Note: the PDK is modified. The flow below ran on IHP SG13G2 with a modified .lib file, in which the cells' delays, pin capacitances and power were randomly rescaled. The results are therefore not those of the original IHP SG13G2. The other PDK files (.lef, .gds, wire RC) are unchanged.

--- config.mk ---
export PLATFORM = ihp-sg13g2
export DESIGN_NAME = hazard_ctrl
export DESIGN_NICKNAME = d
export VERILOG_FILES = /design/src/rtl/hazard_ctrl_pkg.sv /design/src/rtl/hazard_ctrl_load_use.sv /design/src/rtl/hazard_ctrl.sv
export SDC_FILE = /design/constraint.sdc
export NUM_CORES = 1
export LEC_CHECK = 0
export ABC_AREA = 1
export BUFFER_PORTS_ARGS = -buffer_cell sg13g2_buf_2
export CORE_AREA = 18 18 81 84
export DETAILED_ROUTE_END_ITERATION = 8
export DIE_AREA = 0 0 99 102
export LIB_FILES = /design/modified/sg13g2_stdcell_typ_1p20V_25C.lib
export SLEW_MARGIN = 20
export SYNTH_ARGS = -nofsm -noshare
export SYNTH_HDL_FRONTEND = slang
export SYNTH_SLANG_ARGS = --single-unit
--- constraint.sdc ---
create_clock -name clk -period 1 [get_ports clk]
set_clock_uncertainty 0.2 [all_clocks]
set_input_delay 0.1 -clock clk [delete_from_list [all_inputs] [get_ports clk]]
set_output_delay 0.1 -clock clk [all_outputs]
set_load 0.1 [all_outputs]
--- src/rtl/hazard_ctrl_pkg.sv ---
// rtl/hazard_ctrl_pkg.sv - shared CPU defines for the hazard controller
// Purpose: FSM state encodings, MemRead "not a load" code and the
//          multiply/divide counter width and load-value helper.
package hazard_ctrl_pkg;

    typedef enum logic [1:0] {
        ST_RUN     = 2'b00,
        ST_MD_BUSY = 2'b01,
        ST_MD_DONE = 2'b10
    } hz_state_e;

    // MemRead_exe code for "EXE instruction is not a load".
    localparam logic [1:0] MEM_NONE = 2'b00;

    // Wide enough for DIV_CYCLES-1 up to 63.
    localparam int MD_CNT_W = 6;

    // Counter value loaded on an md start: the start cycle itself is the
    // first stall cycle, so the counter covers the remaining cycles.
    function automatic logic [MD_CNT_W-1:0] md_cnt_load(
        input logic is_div,
        input int   mul_cycles,
        input int   div_cycles
    );
        int cycles;
        cycles = is_div ? div_cycles : mul_cycles;
        return MD_CNT_W'(cycles - 1);
    endfunction

endpackage

--- src/rtl/hazard_ctrl_load_use.sv ---
// rtl/hazard_ctrl_load_use.sv - combinational load-use hazard comparator
// Purpose: flags an ID-stage source operand produced by a load in EXE.
// Ports:
//   rs_id_i, rt_id_i   ID-stage source register numbers
//   rd_exe_i           EXE-stage destination register
//   reg_write_exe_i    EXE instruction writes the register file
//   mem_read_exe_i     EXE load type (MEM_NONE = not a load)
//   load_use_o         hazard present this cycle
module load_use_detect
    import hazard_ctrl_pkg::*;
(
    input  logic [4:0] rs_id_i,
    input  logic [4:0] rt_id_i,
    input  logic [4:0] rd_exe_i,
    input  logic       reg_write_exe_i,
    input  logic [1:0] mem_read_exe_i,
    output logic       load_use_o
);

    logic is_load;
    logic src_match;

    assign is_load   = (mem_read_exe_i != MEM_NONE) && reg_write_exe_i;
    assign src_match = (rd_exe_i == rs_id_i) || (rd_exe_i == rt_id_i);

    // $zero is never a real dependency.
    assign load_use_o = is_load && (rd_exe_i != 5'd0) && src_match;

endmodule

--- src/rtl/hazard_ctrl.sv ---
// rtl/hazard_ctrl.sv - pipeline hazard controller (load-use, mult/div, branch)
// Purpose: generates stall/flush controls for a 5-stage pipeline and
//          sequences the multi-cycle multiply/divide occupancy of EXE.
// Ports:
//   clk, rst                      clock, synchronous active-high reset
//   rs_id, rt_id, rd_exe          register numbers for hazard compare
//   RegWrite_exe, MemRead_exe     EXE instruction write/load info
//   branch_taken_id               taken branch/jump resolved in ID
//   md_start_exe, md_is_div_exe   mult/div present in EXE, div select
//   stall_pc/ifid/idex            hold the PC and pipeline registers
//   flush_ifid/idex/exmem         bubble insertion
//   md_busy                       multi-cycle unit occupying EXE
//   state_dbg                     current FSM state
module hazard_ctrl
    import hazard_ctrl_pkg::*;
#(
    parameter int MUL_CYCLES = 4,
    parameter int DIV_CYCLES = 32
) (
    input  logic       clk,
    input  logic       rst,
    input  logic [4:0] rs_id,
    input  logic [4:0] rt_id,
    input  logic [4:0] rd_exe,
    input  logic       RegWrite_exe,
    input  logic [1:0] MemRead_exe,
    input  logic       branch_taken_id,
    input  logic       md_start_exe,
    input  logic       md_is_div_exe,
    output logic       stall_pc,
    output logic       stall_ifid,
    output logic       stall_idex,
    output logic       flush_ifid,
    output logic       flush_idex,
    output logic       flush_exmem,
    output logic       md_busy,
    output logic [1:0] state_dbg
);

    hz_state_e             state_q, state_d;
    logic [MD_CNT_W-1:0]   md_cnt_q, md_cnt_d;
    logic [MD_CNT_W-1:0]   md_load;
    logic                  load_use;
    logic                  md_active;
    logic                  lu_active;
    logic                  br_flush;

    load_use_detect u_load_use (
        .rs_id_i        (rs_id),
        .rt_id_i        (rt_id),
        .rd_exe_i       (rd_exe),
        .reg_write_exe_i(RegWrite_exe),
        .mem_read_exe_i (MemRead_exe),
        .load_use_o     (load_use)
    );

    assign md_load = md_cnt_load(md_is_div_exe, MUL_CYCLES, DIV_CYCLES);

    // Next state. The counter holds the number of MD_BUSY cycles still to
    // come, so the start cycle plus the MD_BUSY cycles equal the full count.
    always_comb begin
        state_d  = state_q;
        md_cnt_d = md_cnt_q;
        case (state_q)
            ST_RUN: begin
                if (md_start_exe) begin
                    md_cnt_d = md_load;
                    state_d  = (md_load == '0) ? ST_MD_DONE : ST_MD_BUSY;
                end
            end
            ST_MD_BUSY: begin
                md_cnt_d = (md_cnt_q != '0) ? md_cnt_q - 1'b1 : '0;
                if (md_cnt_q <= MD_CNT_W'(1)) begin
                    state_d = ST_MD_DONE;
                end
            end
            // The finished md instruction is still visible in EXE here, so
            // md_start_exe must not re-trigger; the next md starts from RUN.
            ST_MD_DONE: state_d = ST_RUN;
            default:    state_d = ST_RUN;
        endcase
    end

    always_ff @(posedge clk) begin
        if (rst) begin
            state_q  <= ST_RUN;
            md_cnt_q <= '0;
        end else begin
            state_q  <= state_d;
            md_cnt_q <= md_cnt_d;
        end
    end

    // Output priority: md occupancy > load-use > branch flush. A branch
    // seen while stalled is simply re-presented by ID once the stall drops.
    assign md_active = !rst && (((state_q == ST_RUN) && md_start_exe) ||
                                (state_q == ST_MD_BUSY));
    assign lu_active = !rst && (state_q == ST_RUN) && !md_start_exe && load_use;
    assign br_flush  = !rst && !md_active && !lu_active && branch_taken_id;

    assign stall_pc    = md_active || lu_active;
    assign stall_ifid  = md_active || lu_active;
    assign stall_idex  = md_active;
    assign flush_ifid  = br_flush;
    assign flush_idex  = lu_active;
    assign flush_exmem = md_active;
    assign md_busy     = md_active;
    assign state_dbg   = state_q;

endmodule

--- ihp-sg13g2_excerpts/config.mk ---
# From ihp-sg13g2/config.mk (excerpt)
# A value set with ?= is a default, which the design's own settings replace.
export DONT_USE_CELLS += \
sg13g2_lgcp_1 \
sg13g2_sighold \
sg13g2_slgcp_1 \
sg13g2_dfrbp_2
export CORE_MARGIN ?= 17.5
export PLACE_DENSITY ?= 0.65
export MIN_ROUTING_LAYER    ?= Metal2
export MAX_ROUTING_LAYER    ?= Metal5
--- ihp-sg13g2_excerpts/tech.lef ---
# From ihp-sg13g2/lef/sg13g2_tech.lef (excerpt)
LAYER Metal2
  TYPE ROUTING ;
  DIRECTION VERTICAL ;
  PITCH 0.48 ;
  WIDTH 0.20 ;
END Metal2
LAYER Metal3
  TYPE ROUTING ;
  DIRECTION HORIZONTAL ;
  PITCH 0.42 ;
  WIDTH 0.20 ;
END Metal3
LAYER Metal4
  TYPE ROUTING ;
  DIRECTION VERTICAL ;
  PITCH 0.48 ;
  WIDTH 0.20 ;
END Metal4
LAYER Metal5
  TYPE ROUTING ;
  DIRECTION HORIZONTAL ;
  PITCH 0.42 ;
  WIDTH 0.20 ;
END Metal5
# From ihp-sg13g2/lef/sg13g2_stdcell.lef (excerpt)
SITE CoreSite
  CLASS CORE ;
  SIZE 0.48 BY 3.78 ;
END CoreSite
--- ihp-sg13g2_excerpts/setRC.tcl ---
# From ihp-sg13g2/setRC.tcl (excerpt)
# Resistance in kohm and capacitance in pF, per um of wire. Final timing uses extracted values instead.
set_layer_rc -layer Metal2 -resistance 2.53519E-03 -capacitance 1.69121E-04
set_layer_rc -layer Metal3 -resistance 1.54329E-03 -capacitance 1.82832E-04
set_layer_rc -layer Metal4 -resistance 6.31424E-04 -capacitance 1.66454E-04
set_layer_rc -layer Metal5 -resistance 6.84051E-04 -capacitance 8.57431E-05
set_wire_rc -signal -resistance 2.07259E-03 -capacitance 1.73072E-04
set_wire_rc -clock -resistance 2.48603E-03 -capacitance 1.44812E-04
--- ihp-sg13g2_excerpts/modified/cells.lib ---
/* modified .lib (not the original values) */
/* Excerpt of the modified library that the flow read. It holds, for a selection of cell families,
   the type with the most instances after synthesis (run 1). Some cells of the worst setup path
   after layout (run 1) are included. Delay tables are given for some arcs of that path, cut to the
   rows and columns near its slews and loads. Further tables are examples, with their first few
   index points only. Other cells, attributes and tables are omitted. */
/* /design/modified/sg13g2_stdcell_typ_1p20V_25C.lib (modified) */
library (sg13g2_stdcell_typ_1p20V_25C) {
  delay_model : table_lookup;
  capacitive_load_unit (1,pf);
  leakage_power_unit : "1pW";
  time_unit : "1ns";
  voltage_unit : "1V";
  input_threshold_pct_fall : 50;
  input_threshold_pct_rise : 50;
  nom_voltage : 1.2;
  output_threshold_pct_fall : 50;
  output_threshold_pct_rise : 50;
  slew_lower_threshold_pct_fall : 20;
  slew_lower_threshold_pct_rise : 20;
  slew_upper_threshold_pct_fall : 80;
  slew_upper_threshold_pct_rise : 80;
  power_lut_template (POWER_7x7ds1) {
    variable_1 : input_transition_time;
    variable_2 : total_output_net_capacitance;
  }
  lu_table_template (TIMING_DELAY_7x7ds1) {
    variable_1 : input_net_transition;
    variable_2 : total_output_net_capacitance;
  }
  power_lut_template (passive_POWER_7x1ds1) {
    variable_1 : input_transition_time;
  }
  cell (sg13g2_a21oi_1) {
    area : 9.072;
    cell_leakage_power : 139.662;
    pin (Y) {
      direction : "output";
      function : "!((A1*A2)+B1)";
      max_capacitance : 0.3;
      timing () {
        related_pin : "A1";
        timing_sense : negative_unate;
        timing_type : combinational;
        cell_rise (TIMING_DELAY_7x7ds1) {
          index_1 ("0.0186, 0.0966");
          index_2 ("0.001, 0.0234");
          values ( \
            "0.0511321, 0.194786", \
            "0.0791861, 0.230167" \
          );
        }
      }
    }
    pin (A1) {
      direction : "input";
      capacitance : 0.00277281;
    }
    pin (A2) {
      direction : "input";
      capacitance : 0.00280553;
    }
    pin (B1) {
      direction : "input";
      capacitance : 0.00264803;
    }
  }
  cell (sg13g2_buf_1) {
    area : 7.2576;
    cell_leakage_power : 136.793;
    pin (X) {
      direction : "output";
      function : "A";
      max_capacitance : 0.3;
      timing () {
        related_pin : "A";
        timing_sense : positive_unate;
        timing_type : combinational;
        cell_fall (TIMING_DELAY_7x7ds1) {
          index_1 ("0.0186, 0.0966, 0.174");
          index_2 ("0.001, 0.0234");
          values ( \
            "0.0426856, 0.0873917", \
            "0.0692399, 0.11513", \
            "0.085391, 0.132406" \
          );
        }
      }
    }
    pin (A) {
      direction : "input";
      capacitance : 0.00242183;
    }
  }
  cell (sg13g2_dfrbpq_1) {
    area : 48.9888;
    cell_leakage_power : 556.462;
    pin (Q) {
      direction : "output";
      function : "IQ";
      max_capacitance : 0.3;
    }
    pin (CLK) {
      direction : "input";
      capacitance : 0.00254811;
      internal_power () {
        rise_power (passive_POWER_7x1ds1) {
          index_1 ("0.0186, 0.0966, 0.174");
          values ( \
            "0.0174539, 0.0168436, 0.0168853" \
          );
        }
      }
    }
    pin (D) {
      direction : "input";
      capacitance : 0.00130605;
    }
    pin (RESET_B) {
      direction : "input";
      capacitance : 0.00467973;
    }
    ff (IQ,IQN) {
      clear : "RESET_B'";
      clocked_on : "CLK";
      next_state : "D";
    }
  }
  cell (sg13g2_dfrbpq_2) {
    area : 50.8032;
    pin (Q) {
      direction : "output";
      function : "IQ";
      max_capacitance : 0.6;
      timing () {
        related_pin : "CLK";
        timing_sense : non_unate;
        timing_type : rising_edge;
        cell_fall (TIMING_DELAY_7x7ds1) {
          index_1 ("0.0186, 0.0966");
          index_2 ("0.001, 0.0468");
          values ( \
            "0.210163, 0.288753", \
            "0.25751, 0.336009" \
          );
        }
      }
    }
    pin (CLK) {
      direction : "input";
      capacitance : 0.00255674;
    }
    pin (D) {
      direction : "input";
      capacitance : 0.00130942;
    }
    pin (RESET_B) {
      direction : "input";
      capacitance : 0.00472026;
    }
    ff (IQ,IQN) {
      clear : "RESET_B'";
      clocked_on : "CLK";
      next_state : "D";
    }
  }
  cell (sg13g2_inv_1) {
    area : 5.4432;
    cell_leakage_power : 79.384;
    pin (Y) {
      direction : "output";
      function : "!(A)";
      max_capacitance : 0.3;
      timing () {
        related_pin : "A";
        timing_sense : negative_unate;
        timing_type : combinational;
        cell_rise (TIMING_DELAY_7x7ds1) {
          index_1 ("0.0186, 0.0966");
          index_2 ("0.001, 0.0234, 0.039");
          values ( \
            "0.0189195, 0.0781051, 0.117886", \
            "0.0366467, 0.117189, 0.158555" \
          );
        }
      }
      internal_power () {
        related_pin : "A";
        rise_power (POWER_7x7ds1) {
          index_1 ("0.0186, 0.0966");
          index_2 ("0.001, 0.0234, 0.039");
          values ( \
            "0.00239902, 0.003085, 0.00307556", \
            "0.00239831, 0.00270314, 0.00282427" \
          );
        }
      }
    }
    pin (A) {
      direction : "input";
      capacitance : 0.00324022;
    }
  }
  cell (sg13g2_nand2_1) {
    area : 7.2576;
    cell_leakage_power : 81.2456;
    pin (Y) {
      direction : "output";
      function : "!(A*B)";
      max_capacitance : 0.3;
    }
    pin (A) {
      direction : "input";
      capacitance : 0.00303023;
    }
    pin (B) {
      direction : "input";
      capacitance : 0.00312703;
    }
  }
  cell (sg13g2_nand3_1) {
    area : 9.072;
    pin (Y) {
      direction : "output";
      function : "!(A*B*C)";
      max_capacitance : 0.3;
      timing () {
        related_pin : "C";
        timing_sense : negative_unate;
        timing_type : combinational;
        cell_fall (TIMING_DELAY_7x7ds1) {
          index_1 ("0.0186, 0.0966");
          index_2 ("0.001, 0.0234, 0.039");
          values ( \
            "0.0508645, 0.171337, 0.254044", \
            "0.0737747, 0.199149, 0.2823" \
          );
        }
      }
    }
    pin (A) {
      direction : "input";
      capacitance : 0.00302376;
    }
    pin (B) {
      direction : "input";
      capacitance : 0.00315996;
    }
    pin (C) {
      direction : "input";
      capacitance : 0.00312813;
    }
  }
  cell (sg13g2_nor2_1) {
    area : 7.2576;
    cell_leakage_power : 97.8497;
    pin (Y) {
      direction : "output";
      function : "!(A+B)";
      max_capacitance : 0.3;
    }
    pin (A) {
      direction : "input";
      capacitance : 0.00334475;
    }
    pin (B) {
      direction : "input";
      capacitance : 0.00321097;
    }
  }
  cell (sg13g2_nor2_2) {
    area : 10.8864;
    pin (Y) {
      direction : "output";
      function : "!(A+B)";
      max_capacitance : 0.3;
      timing () {
        related_pin : "B";
        timing_sense : negative_unate;
        timing_type : combinational;
        cell_fall (TIMING_DELAY_7x7ds1) {
          index_1 ("0.0186, 0.0966, 0.174");
          index_2 ("0.001, 0.0234, 0.039");
          values ( \
            "0.0239061, 0.0576086, 0.0787164", \
            "0.0467463, 0.10533, 0.132422", \
            "0.058784, 0.136565, 0.17122" \
          );
        }
      }
    }
    pin (A) {
      direction : "input";
      capacitance : 0.00638365;
    }
    pin (B) {
      direction : "input";
      capacitance : 0.00616475;
    }
  }
  cell (sg13g2_o21ai_1) {
    area : 9.072;
    cell_leakage_power : 83.5824;
    pin (Y) {
      direction : "output";
      function : "!((A1+A2)*B1)";
      max_capacitance : 0.3;
      timing () {
        related_pin : "A2";
        timing_sense : negative_unate;
        timing_type : combinational;
        cell_rise (TIMING_DELAY_7x7ds1) {
          index_1 ("0.0186, 0.0966");
          index_2 ("0.001, 0.0234, 0.039");
          values ( \
            "0.0456174, 0.168764, 0.252514", \
            "0.06856, 0.196554, 0.280578" \
          );
        }
      }
    }
    pin (A1) {
      direction : "input";
      capacitance : 0.00333783;
    }
    pin (A2) {
      direction : "input";
      capacitance : 0.00330719;
    }
    pin (B1) {
      direction : "input";
      capacitance : 0.00317753;
    }
  }
  cell (sg13g2_or2_1) {
    area : 9.072;
    cell_leakage_power : 135.576;
    pin (X) {
      direction : "output";
      function : "(A+B)";
      max_capacitance : 0.3;
      timing () {
        related_pin : "A";
        timing_sense : positive_unate;
        timing_type : combinational;
        cell_rise (TIMING_DELAY_7x7ds1) {
          index_1 ("0.0186, 0.0966");
          index_2 ("0.001, 0.0234, 0.039");
          values ( \
            "0.059185, 0.128458, 0.174063", \
            "0.0982069, 0.168029, 0.21369" \
          );
        }
      }
    }
    pin (A) {
      direction : "input";
      capacitance : 0.00328344;
    }
    pin (B) {
      direction : "input";
      capacitance : 0.00305517;
    }
  }
  cell (sg13g2_tiehi) {
    area : 7.2576;
    cell_leakage_power : 67.9373;
    pin (L_HI) {
      direction : "output";
      function : "1";
    }
  }
  cell (sg13g2_xnor2_1) {
    area : 14.5152;
    cell_leakage_power : 266.831;
    pin (Y) {
      direction : "output";
      function : "!(A^B)";
      max_capacitance : 0.3;
      timing () {
        related_pin : "A";
        timing_sense : non_unate;
        timing_type : combinational;
        cell_rise (TIMING_DELAY_7x7ds1) {
          index_1 ("0.0186, 0.0966, 0.174");
          index_2 ("0.001, 0.0234, 0.039");
          values ( \
            "0.0495005, 0.169638, 0.251476", \
            "0.0745634, 0.198911, 0.28108", \
            "0.090133, 0.224194, 0.307073" \
          );
        }
      }
      internal_power () {
        related_pin : "B";
        rise_power (POWER_7x7ds1) {
          index_1 ("0.0186, 0.0966");
          index_2 ("0.001, 0.0234, 0.039");
          values ( \
            "0.00811375, 0.00808003, 0.00789595", \
            "0.00776982, 0.00793062, 0.00789155" \
          );
        }
      }
    }
    pin (A) {
      direction : "input";
      capacitance : 0.00494718;
    }
    pin (B) {
      direction : "input";
      capacitance : 0.00447771;
    }
  }
}
The following results are with the modified .lib, not the original.
The excerpt's cells in the synthesized netlist (run 1).
Cells by type: inv_1 (number 28, area of all instances 152.4 µm²); nand2_1 (number 18, area of all instances 130.6 µm²); xnor2_1 (number 12, area of all instances 174.2 µm²); o21ai_1 (number 9, area of all instances 81.6 µm²); dfrbpq_1 (number 8, area of all instances 391.9 µm²); nand3_1 (number 7, area of all instances 63.5 µm²); nor2_1 (number 5, area of all instances 36.3 µm²); a21oi_1 (number 3, area of all instances 27.2 µm²); buf_1 (number 3, area of all instances 21.8 µm²); nor2_2 (number 1, area of all instances 10.9 µm²); or2_1 (number 1, area of all instances 9.1 µm²); tiehi (number 1, area of all instances 7.3 µm²); types not in the excerpt (7) (number 16, area of all instances 159.7 µm²); total (number 112, area of all instances 1266.5 µm²).

Slew, load and delay along the final worst setup path (run 1). Extracted parasitics: loads include the wires, and delays are computed at the effective capacitance, not at the whole load.

Path type: register to output. Clock arrival at the launching flip-flop: 0.1159 ns.

Arc by arc: dfrbpq_2 (timing arc CLK->Q, transitions rise->fall, input wire delay 0.0000 ns, input slew 0.0345 ns, fanout 4, load 0.0134 pF, cell delay 0.2411 ns, output arrival 0.3571 ns); buf_1 (timing arc A->X, transitions fall->fall, input wire delay 0.0001 ns, input slew 0.0425 ns, fanout 1, load 0.0038 pF, cell delay 0.0565 ns, output arrival 0.4136 ns); o21ai_1 (timing arc A2->Y, transitions fall->rise, input wire delay 0.0000 ns, input slew 0.0184 ns, fanout 2, load 0.0127 pF, cell delay 0.1098 ns, output arrival 0.5234 ns); nor2_2 (timing arc B->Y, transitions rise->fall, input wire delay 0.0001 ns, input slew 0.1203 ns, fanout 2, load 0.0113 pF, cell delay 0.0799 ns, output arrival 0.6035 ns); inv_1 (timing arc A->Y, transitions fall->rise, input wire delay 0.0002 ns, input slew 0.0521 ns, fanout 2, load 0.0072 pF, cell delay 0.0456 ns, output arrival 0.6492 ns); nand3_1 (timing arc C->Y, transitions rise->fall, input wire delay 0.0000 ns, input slew 0.0388 ns, fanout 1, load 0.0133 pF, cell delay 0.1235 ns, output arrival 0.7728 ns); inv_4 (timing arc A->Y, transitions fall->rise, input wire delay 0.0001 ns, input slew 0.1156 ns, fanout 1, load 0.0114 pF, cell delay 0.0406 ns, output arrival 0.8135 ns); buf_8 (timing arc A->X, transitions rise->rise, input wire delay 0.0002 ns, input slew 0.0322 ns, fanout 1, load 0.1032 pF, cell delay 0.0821 ns, output arrival 0.8958 ns).

Arrival: 0.8972 ns. Required time: 0.7000 ns. Path slack: -0.1972 ns.

The following results are with the modified .lib, not the original.
==> results of run 1 <==
timing repair:
item / 4_1_cts / 5_1_grt
endpoints found under the hold margin: 1 / 0
hold buffers: 1 / 0
resized for setup: 12 / 9
endpoints found under the setup margin: 15 / 15
setup buffers: 8 / 4
pin swaps: 8 / 10
flip-flops by register name, summed over array words and instances, names as in the netlist:
signal / cells
md_cnt_q: 6
state_dbg: 2
Yosys cell counts:
library cell	number	share of area
inv_1	28	0.12
tiehi	1	0.0057
dfrbpq_1	8	0.31
nor2_1	5	0.029
inv_2	4	0.023
a21oi_1	3	0.021
nor3_1	2	0.014
nand4_1	1	0.0086
nand2b_1	1	0.0072
xnor2_1	12	0.14
nand2_2	4	0.034
o21ai_1	9	0.064
or2_1	1	0.0072
buf_1	3	0.017
nand3b_1	3	0.030
nand3_1	7	0.050
nor4_1	1	0.0086
nor2_2	1	0.0086
nand2_1	18	0.10
cells in the final DEF, fill, tap and decap left out:
cell type      Yosys  layout
nand3_1            7       7
a21oi_2            0       3
buf_1              3      30
nor4_2             0       1
or2_1              1       1
nand2b_1           1       1
nand4_1            1       1
nor2_2             1       2
nand2_2            4       8
inv_4              0       2
nor3_1             2       1
buf_8              0       9
inv_2              4       8
nand2_1           18      14
inv_1             28      22
tiehi              1       8
dfrbpq_2           0       4
xnor2_1           12      12
buf_2              0      29
dfrbpq_1           8       4
nand3b_1           3       3
nor2_1             5       4
o21ai_1            9       9
nor3_2             0       1
dlygate4sd3_1      0       1
layer usage:
layer / track usage / part of all wire / vias up
Metal1: - / - / 476
Metal2: 0.1269 / 0.57 / 332
Metal3: 0.05871 / 0.40 / 14
Metal4: 0 / 0.027 / 0
Metal5: 0 / 0 / -
per-stage QoR:
stage	area, µm²	util
after global placement	1905	0.4751
after global routing	2083	0.5195
after floorplan	1361	-
after CTS	2067	0.5154
final	2083	0.5195
after detailed placement	1905	0.4751
power by group through the flow:
stage | Sequential, W | Combinational (W) | Clock (W)
6_report | 0.000768 | 0.000507 | 0.000126
4_1_cts | 0.000764 | 0.000498 | 0.000132
3_3_place_gp | 0.000769 | 0.000438 | 0
3_5_place_dp | 0.000770 | 0.000449 | 0
5_1_grt | 0.000770 | 0.000546 | 0.000147
2_1_floorplan | 0.000792 | 0.000257 | 0
cell families after synthesis:
logic type      after synthesis  synth area share
simple gates                 44            0.3009
buf+inv                      35            0.1605
compound gates               12           0.08596
xor+xnor                     12            0.1375
flops                         8            0.3095
other cells                   1          0.005731
final timing paths:
path	startpoint	to
setup reg to reg	md_cnt_q[1]	md_cnt_q[4]
hold / removal	md_is_div_exe	md_cnt_q[2]
setup / recovery	state_dbg[0]	flush_ifid
hold reg to reg	md_cnt_q[5]	md_cnt_q[5]
critical path, delay by kind of cell (launching register included):
family          cells  cell delay (ns)
compound gates      1             0.11
buf+inv             4             0.23
flops               1             0.24
simple gates        2             0.20
cell type report:
class	instances	area [µm²]	share of cell area
multi-input cells	68	716.7	0.3441
tie cells	8	58.06	0.02787
inverters	32	199.6	0.09582
repair buffers	66	682.2	0.3275
flip-flops and latches	8	399.2	0.1916
clock buffers	3	27.22	0.01307
==> summary.md, run 1 <==
| Metric | Value |
|---|---|
| Hold depth | 5 |
| CP required | 0.70 ns |
| Remaining antenna violation count | 0 |
| First-pass GRT wire length | 5004 µm |
| Routed WL | between 3000 and 4000 µm |
| Worst R2R Path Depth | 8 |
| Num CTS Buffers | 3 |
| Net switching power | around 0.00036 W |
| Clock Latency Late Sink | 0.12 ns |
| Setup tns final | -1.581 ns |
| CP arrival | 0.90 ns |
| Starting Density | 0.3158 |
| Total die area | 10100 µm² |
| Max-fanout violation count | 0 |
| Internal power | 0.001046 W |
| Reg2reg setup slack | -0.14 ns |
| Metal3 WL post-DR | approximately 1300 µm |
| Worst slew margin | 0.9291 |
| Vias per Instance | 4.443 |
| Switching part of the total power | 0.2536 |
| Via count | 822 |
| Max-cap violation count | 0 |
| CP Capture Type | primary output |
| Fill cells | around 260 |
| Max incr delay on CP | between 0.2 and 0.25 ns |
| Port buffer count | 31 |
| Min Tclk post-route | about 1.2 ns |
| Die W | 99 µm |
| Metal2 wire length | 1858 µm |
| H-tree depth | 1 |
| # DRC | 0 |
| # diodes | 0 |
| Clock Sinks | 8 |
| Total global-route track usage | 0.04464 |
| GPL Wtd Cong | around 0.46 |
| N_taps | 0 |
| Hold Slack | 0.03133 ns |
| Pwr dens | 672.7 nW/µm² |
| Final cycle utilization of the critical path | 1.197 |
| Clock Tree Root | buf_2 |
| Leakage | 152.5 nW |
| Share of layout cells above drive strength 1 | 0.3622 |
| Routed wire length per instance | 17.61 µm |
| Logic gate share of total power | 0.362 |
| Grt ovf | 0 |
| Initial antenna violation count | 0 |
| Crit Path Category | register to primary output |
| Pre-CTS setup slack | -0.1329 ns |
| DRT Pass-1 Iters | 4 |
| Gate count of the mapped netlist | 112 |
| Layout Nets | 210 |
| Worst Path Max Fanout | 4 |
| Io pins | 32 |
| Sequential area share after synthesis | 0.3095 |
| Post-synthesis register bit count | 8 |
| Crit-path slowest cell | dfrbpq_2 |
| Worst slew pin tran | 0.1778 ns |
| Synth Warn # | 1 |
| Yosys cell types | 19 |
| FP Rows | 17 |
| Detailed Route Iter0 Violations | 37 |
| Vias in the first global route | 810 |
| Status | finished, violations left |
| CTS tree | built |
| Largest net degree at the start of global routing | 9 |
| Violated checks | setup timing |
| Non-filler cells, final | between 150 and 200 |
| Fin. Hold Viols | 0 |
| Routed Metal4 length | approximately 87 µm |
| Reg power frac | 0.548 |
| Clock power share | 0.090 |
| Placed cells | between 150 and 200 |
| Die Height | 102 µm |
| Type of element launching the critical path | register |
| Overall Power | roughly 0.0014 W |
| Fmax | 835.3 MHz |
| Setup violators final | 15 |
| Final worst slack | -0.1972 ns |
| Worst hold path type | input port to register |
| Post-synth design cell area | ~1300 µm² |
| Peak supply drop | 14.92 mV |
| Pins Over Slew Limit | 0 |
| Clk slew on worst S/H paths | 0.03 ns |
| Worst path cell trace | buf_1 -> o21ai_1 -> nor2_2 -> inv_1 -> nand3_1 -> inv_4 -> buf_8 |
| Detailed Place HPWL | roughly 2700 µm |
| Clk buf depth | 2 |
| Layout area overhead | 64.47% |
| Core area | 4010 µm² |
| RSZ-0062 raised after global routing | true |
| Mean Syn Cell Area | between 10 and 15 µm² |
Note: power is estimated with default switching activity, not from simulation.
==> run 2: changes to the inputs <==
SETUP_SLACK_MARGIN = 0.02   (was not set)
The following results are with the modified .lib, not the original.
==> summary.md, run 2 (synthesized netlist as in run 1, its figures left out) <==
| Metric | Value |
|---|---|
| Leakage | 153.3 nW (+0.55%) |
| Crit Path Category | register to primary output |
| Fill cells | 257 (-2.7%) |
| Vias per Instance | 4.495 (+1.2%) |
| Die W | 99 µm (unchanged) |
| CP required | 0.70 ns (about the same) |
| Placed cell area | 1905 µm² (unchanged) |
| RSZ-0062 raised after global routing | true |
| Remaining antenna violation count | 0 (unchanged) |
| Type of element launching the critical path | register |
| Violated checks | setup timing |
| Design area | 2094 µm² (+0.52%) |
| Max reg flops | 6 (unchanged) |
| DRT Pass-1 Iters | 4 (unchanged) |
| Metal2 wire length | 1783 µm (-4.0%) |
| Total global-route track usage | 0.04547 (+0.0008344) |
| Status | finished, violations left |
| Hold Slack | 0.04547 ns (+0.01414 ns) |
| CTS tree | built |
| Setup violators final | 15 (unchanged) |
| Clk slew on worst S/H paths | 0.03 ns (about the same) |
| Io pins | 32 (unchanged) |
| Vias in the first global route | 832 (+2.7%) |
| # diodes | 0 (unchanged) |
| Reg area | 399.2 µm² (unchanged) |
| Worst slew pin tran | 0.1777 ns (-0.00008297 ns) |
| Most frequent cells in the layout | 31 x buf_2, 29 x buf_1, 22 x inv_1, 12 x xnor2_1, 12 x nand2_1 |
| Peak supply drop | 14.82 mV (-0.70%) |
| Starting Density | 0.3158 (unchanged) |
| Most common cell after layout, fill and taps aside | buf_2 |
| Worst Path Max Fanout | 4 (unchanged) |
| # DRC | 0 (unchanged) |
| Total die area | 10100 µm² (unchanged) |
| Worst slew margin | 0.9291 (about the same) |
| Initial antenna violation count | 0 (unchanged) |
| Final worst slack | -0.1839 ns (+0.01331 ns) |
| Share of layout cells above drive strength 1 | 0.3710 (+0.008806) |
| Fmax | 844.6 MHz (+1.1%) |
| Core area | 4010 µm² (unchanged) |
| Port buffer count | 31 (unchanged) |
| Detailed Route Iter0 Violations | 51 (+38%) |
| Reg2reg setup slack | -0.16 ns (-0.02 ns) |
| Via count | 836 (+1.7%) |
| Routed Metal4 length | 138 µm (+59%) |
| Clock Latency Late Sink | 0.12 ns (about the same) |
| Worst R2R Path Depth | 10 (+2) |
| H-tree depth | 1 (unchanged) |
| Layout area overhead | 65.33% |
| Routed wire length per instance | 17.32 µm (-1.6%) |
| Max incr delay on CP | 0.24 ns (about the same) |
| Clk buf depth | 2 (unchanged) |
| CP arrival | 0.88 ns (-0.02 ns) |
| N_taps | 0 (unchanged) |
| Min Tclk post-route | 1.184 ns (-0.01331 ns) |
| Top reg by flops | md_cnt_q |
| Pins Over Slew Limit | 0 (unchanged) |
| Pwr dens | 670.8 nW/µm² (-0.29%) |
| Clock Sinks | 8 (unchanged) |
| Largest net degree at the start of global routing | 9 (unchanged) |
| Metal3 WL post-DR | 1295 µm (-1.2%) |
| Final cycle utilization of the critical path | 1.184 (-0.01331) |
| Num CTS Buffers | 3 (unchanged) |
| Max-cap violation count | 0 (unchanged) |
| CP Capture Type | primary output |
| Layout Nets | 211 (+0.48%) |
| GPL Wtd Cong | 0.4572 (unchanged) |
| Detailed Place HPWL | 2659 µm (unchanged) |
| First-pass GRT wire length | 5104 µm (+2.0%) |
| Crit-path slowest cell | dfrbpq_2 |
| Hold depth | 5 (unchanged) |
| Max-fanout violation count | 0 (unchanged) |
| Worst path cell trace | buf_1 -> o21ai_1 -> nor2_2 -> inv_1 -> nand3_1 -> inv_4 -> buf_8 |
| Worst hold path type | input port to register |
| Fin. Hold Viols | 0 (unchanged) |
| Grt ovf | 0 (unchanged) |
| FP Rows | 17 (unchanged) |
| Clock Tree Root | buf_2 |
| Die Height | 102 µm (unchanged) |
| Routed WL | 3222 µm (-1.1%) |
| Multi-input logic area | 713.1 µm² (-0.51%) |
-- run 2: area by class of cell --
type / count / share of cell area
Multi-Input combinational cell: 68 / 0.3406
Inverter: 32 / 0.09705
Sequential cell: 8 / 0.1906
Timing Repair Buffer: 67 / 0.3310
Tie cell: 8 / 0.02773
Clock buffer: 3 / 0.01300
-- run 2: timing repair --
action	in CTS	in global routing
gates resized for setup	13	9
setup endpoints to repair	15	15
setup buffers	8	4
pin swaps	10	8
hold endpoints to repair	1	0
hold buffers	1	0
cloned	0	0
-- run 2: per-layer routing --
metal,GRT usage,vias to the layer above,part of all wire
Metal3,0.06094,19,0.40
Metal1,-,478,-
Metal4,0.002351,2,0.043
Metal2,0.1255,337,0.55
Metal5,0,-,0.0012
-- run 2: path summary, 6_finish.rpt --
path / from / end
worst max register to register: state_dbg[0] / md_cnt_q[4]
worst min-delay path: md_is_div_exe / md_cnt_q[2]
worst max-delay path: state_dbg[0] / flush_ifid
worst min register to register: md_cnt_q[5] / md_cnt_q[5]
-- run 2: critical path, delay by kind of cell (launching register included) --
kind | cells | cell delay (ns)
buffers and inverters | 4 | 0.22
AND/OR/NAND/NOR | 2 | 0.19
flip-flops | 1 | 0.24
AO/OA/AOI/OAI | 1 | 0.11
-- run 2: metrics by stage --
stage	instances	TNS (ns)	power [W]	util	setup slack (ns)
finish	186	-1.691	0.001404	0.5222	-0.1839
CTS	186	-1.806	0.001398	0.5186	-0.1946
detailed placement	174	-0.9920	0.001219	0.4751	-0.1329
global route	186	-2.711	0.001467	0.5222	-0.2693
floorplan	119	-5.172	0.001049	-	-0.8107
global placement	174	-0.7974	0.001207	0.4751	-0.1082
-- run 2: where the power goes --
part	switching, W	internal (W)
clock network	0.0000637	0.0000628
logic	0.000275	0.000235
registers	0.0000160	0.000752
==> run 3: changes to the inputs <==
HOLD_SLACK_MARGIN = 0.1   (was not set)
The following results are with the modified .lib, not the original.
==> summary.md, run 3 (synthesized netlist as in run 1, its figures left out) <==
| Metric | Value |
|---|---|
| Status | finished, violations left |
| Violated checks | setup timing |
| CP Capture Type | primary output |
| Routed WL | 3302 µm (+2.5%) |
| FP Rows | 17 (unchanged) |
| CP required | 0.70 ns (about the same) |
| Routed wire length per instance | 17.20 µm (-0.72%) |
| Num CTS Buffers | 3 (unchanged) |
| Final cycle utilization of the critical path | 1.183 (-0.001269) |
| HP Start | rst |
| Worst r2r src | state_dbg[0] |
| Core area | 4010 µm² (unchanged) |
| Max-cap violation count | 0 (unchanged) |
| RSZ-0062 raised after global routing | true |
| Fin. Hold Viols | 0 (unchanged) |
| Vias in the first global route | 856 (+2.9%) |
| Non-filler cells, final | 192 (+3.2%) |
| Metal3 WL post-DR | 1308 µm (+1.0%) |
| Final worst slack | -0.1827 ns (+0.001269 ns) |
| Worst hold path type | input port to register |
| Via count | 864 (+3.3%) |
| Peak supply drop | 14.92 mV (+0.68%) |
| Hold path endpoint | md_cnt_q[2] |
| GPL Wtd Cong | 0.4572 (unchanged) |
| Setup tns final | -1.716 ns (-0.02485 ns) |
| Die W | 99 µm (unchanged) |
| Detailed Place HPWL | 2659 µm (unchanged) |
| H-tree depth | 1 (unchanged) |
| Grt ovf | 0 (unchanged) |
| Total global-route track usage | 0.04631 (+0.0008344) |
| Pwr dens | 655.3 nW/µm² (-2.3%) |
| Port buffer count | 31 (unchanged) |
| Worst R2R Path Depth | 10 (unchanged) |
| Starting Density | 0.3158 (unchanged) |
| Die Height | 102 µm (unchanged) |
| # DRC | 0 (unchanged) |
| Min Tclk post-route | 1.183 ns (-0.001269 ns) |
| Reg2reg setup slack | -0.16 ns (about the same) |
| Top reg by flops | md_cnt_q |
| Crit Path Category | register to primary output |
| Fmax | 845.6 MHz (+0.11%) |
| Setup violators final | 15 (unchanged) |
| Most frequent cells in the layout | 31 x buf_2, 31 x buf_1, 23 x inv_1, 12 x xnor2_1, 12 x nand2_1 |
| Clk slew on worst S/H paths | 0.03 ns (about the same) |
| # diodes | 0 (unchanged) |
| Layout Nets | 217 (+2.8%) |
| Initial antenna violation count | 0 (unchanged) |
| DRT Pass-1 Iters | 4 (unchanged) |
| Clock Latency Late Sink | 0.12 ns (about the same) |
| Worst slew margin | 0.9291 (unchanged) |
| Clock Sinks | 8 (unchanged) |
| Pre-CTS setup slack | -0.1329 ns (unchanged) |
| Placed cells | 174 (unchanged) |
| Hold depth | 5 (unchanged) |
| Max reg flops | 6 (unchanged) |
| Detailed Route Iter0 Violations | 50 (-2.0%) |
| Layout area overhead | 71.35% |
| Remaining antenna violation count | 0 (unchanged) |
| Io pins | 32 (unchanged) |
| Worst Path Max Fanout | 4 (unchanged) |
| CTS tree | built |
| Pins Over Slew Limit | 0 (unchanged) |
| Leakage | 148.5 nW (-3.2%) |
| Routed Metal4 length | 170 µm (+23%) |
| Total die area | 10100 µm² (unchanged) |
| RR Endpoint | md_cnt_q[4] |
| Post-layout util | 0.5412 (+0.01900) |
| Clock Tree Root | buf_2 |
| Clk buf depth | 2 (unchanged) |
| Vias per Instance | 4.500 (+0.12%) |
| Worst slew pin tran | 0.1777 ns (unchanged) |
| Overall Power | 0.001422 W (+1.2%) |
| First-pass GRT wire length | 5220 µm (+2.3%) |
| Max-fanout violation count | 0 (unchanged) |
| Metal2 wire length | 1823 µm (+2.2%) |
| Type of element launching the critical path | register |
| N_taps | 0 (unchanged) |
| Share of layout cells above drive strength 1 | 0.3594 (-0.01159) |
| Uppermost layer routed | Metal4 |
| CP arrival | 0.88 ns (about the same) |
| Largest net degree at the start of global routing | 9 (unchanged) |
[run 3: cell count changes in the layout (fill, tap and decap cells not counted), sizes merged]
cell and change:
dlygate4sd3 +3, buf +3
[run 3: routing by layer]
metal,vias to the layer above,global-route usage
Metal2,346,0.1274
Metal3,25,0.06243
Metal5,-,0
Metal4,0,0.002351
Metal1,493,-
[run 3: worst max-delay path by stage]
stage | start | endpoint | slack (ns) | cells past startpoint
floorplan | state_dbg[0] | stall_pc | -0.81 | 5
global placement | md_cnt_q[1] | md_cnt_q[4] | -0.11 | 8
detailed placement | md_cnt_q[1] | md_cnt_q[4] | -0.13 | 8
CTS | state_dbg[0] | flush_ifid | -0.19 | 9
global route | state_dbg[0] | flush_ifid | -0.27 | 7
finish | state_dbg[0] | flush_ifid | -0.18 | 7
[run 3: repair_timing]
| action | in CTS | in global routing |
|---|---|---|
| cloned | 0 | 0 |
| setup buffers | 8 | 7 |
| endpoints found under the hold margin | 5 | 0 |
| setup endpoints to repair | 15 | 15 |
| hold buffers | 4 | 0 |
| gates resized for setup | 13 | 8 |
| pin swaps | 10 | 10 |
[run 3: critical path: stages (launching register included)]
cell and delay, ns:
dfrbpq_2 0.24, buf_1 0.06, o21ai_1 0.11, nor2_2 0.07, inv_1 0.04, nand3_1 0.12, inv_4 0.04, buf_8 0.08
[run 3: per-stage QoR]
step / cell area, µm² / hold slack, ns
3_5_place_dp: 1905 / 0.1245
3_3_place_gp: 1905 / 0.1173
6_report: 2170 / 0.1006
2_1_floorplan: 1361 / -0.02612
5_1_grt: 2170 / 0.1149
4_1_cts: 2128 / 0.1033
[run 3: final cells by class]
type                       instances  area [µm²]
timing repair buffer              73       771.1
multi-input combinational         68       713.1
tie                                8       58.06
sequential                         8       399.2
inverter                          32       201.4
fill                             255        1840
clock buffer                       3       27.22
[run 3: power breakdown]
part / switching [W] / total [W] / internal, W
Clock: 0.0000638 / 0.000127 / 0.0000628
Combinational: 0.000278 / 0.000527 / 0.000249
Sequential: 0.0000160 / 0.000768 / 0.000752
Total: 0.000358 / 0.00142 / 0.00106
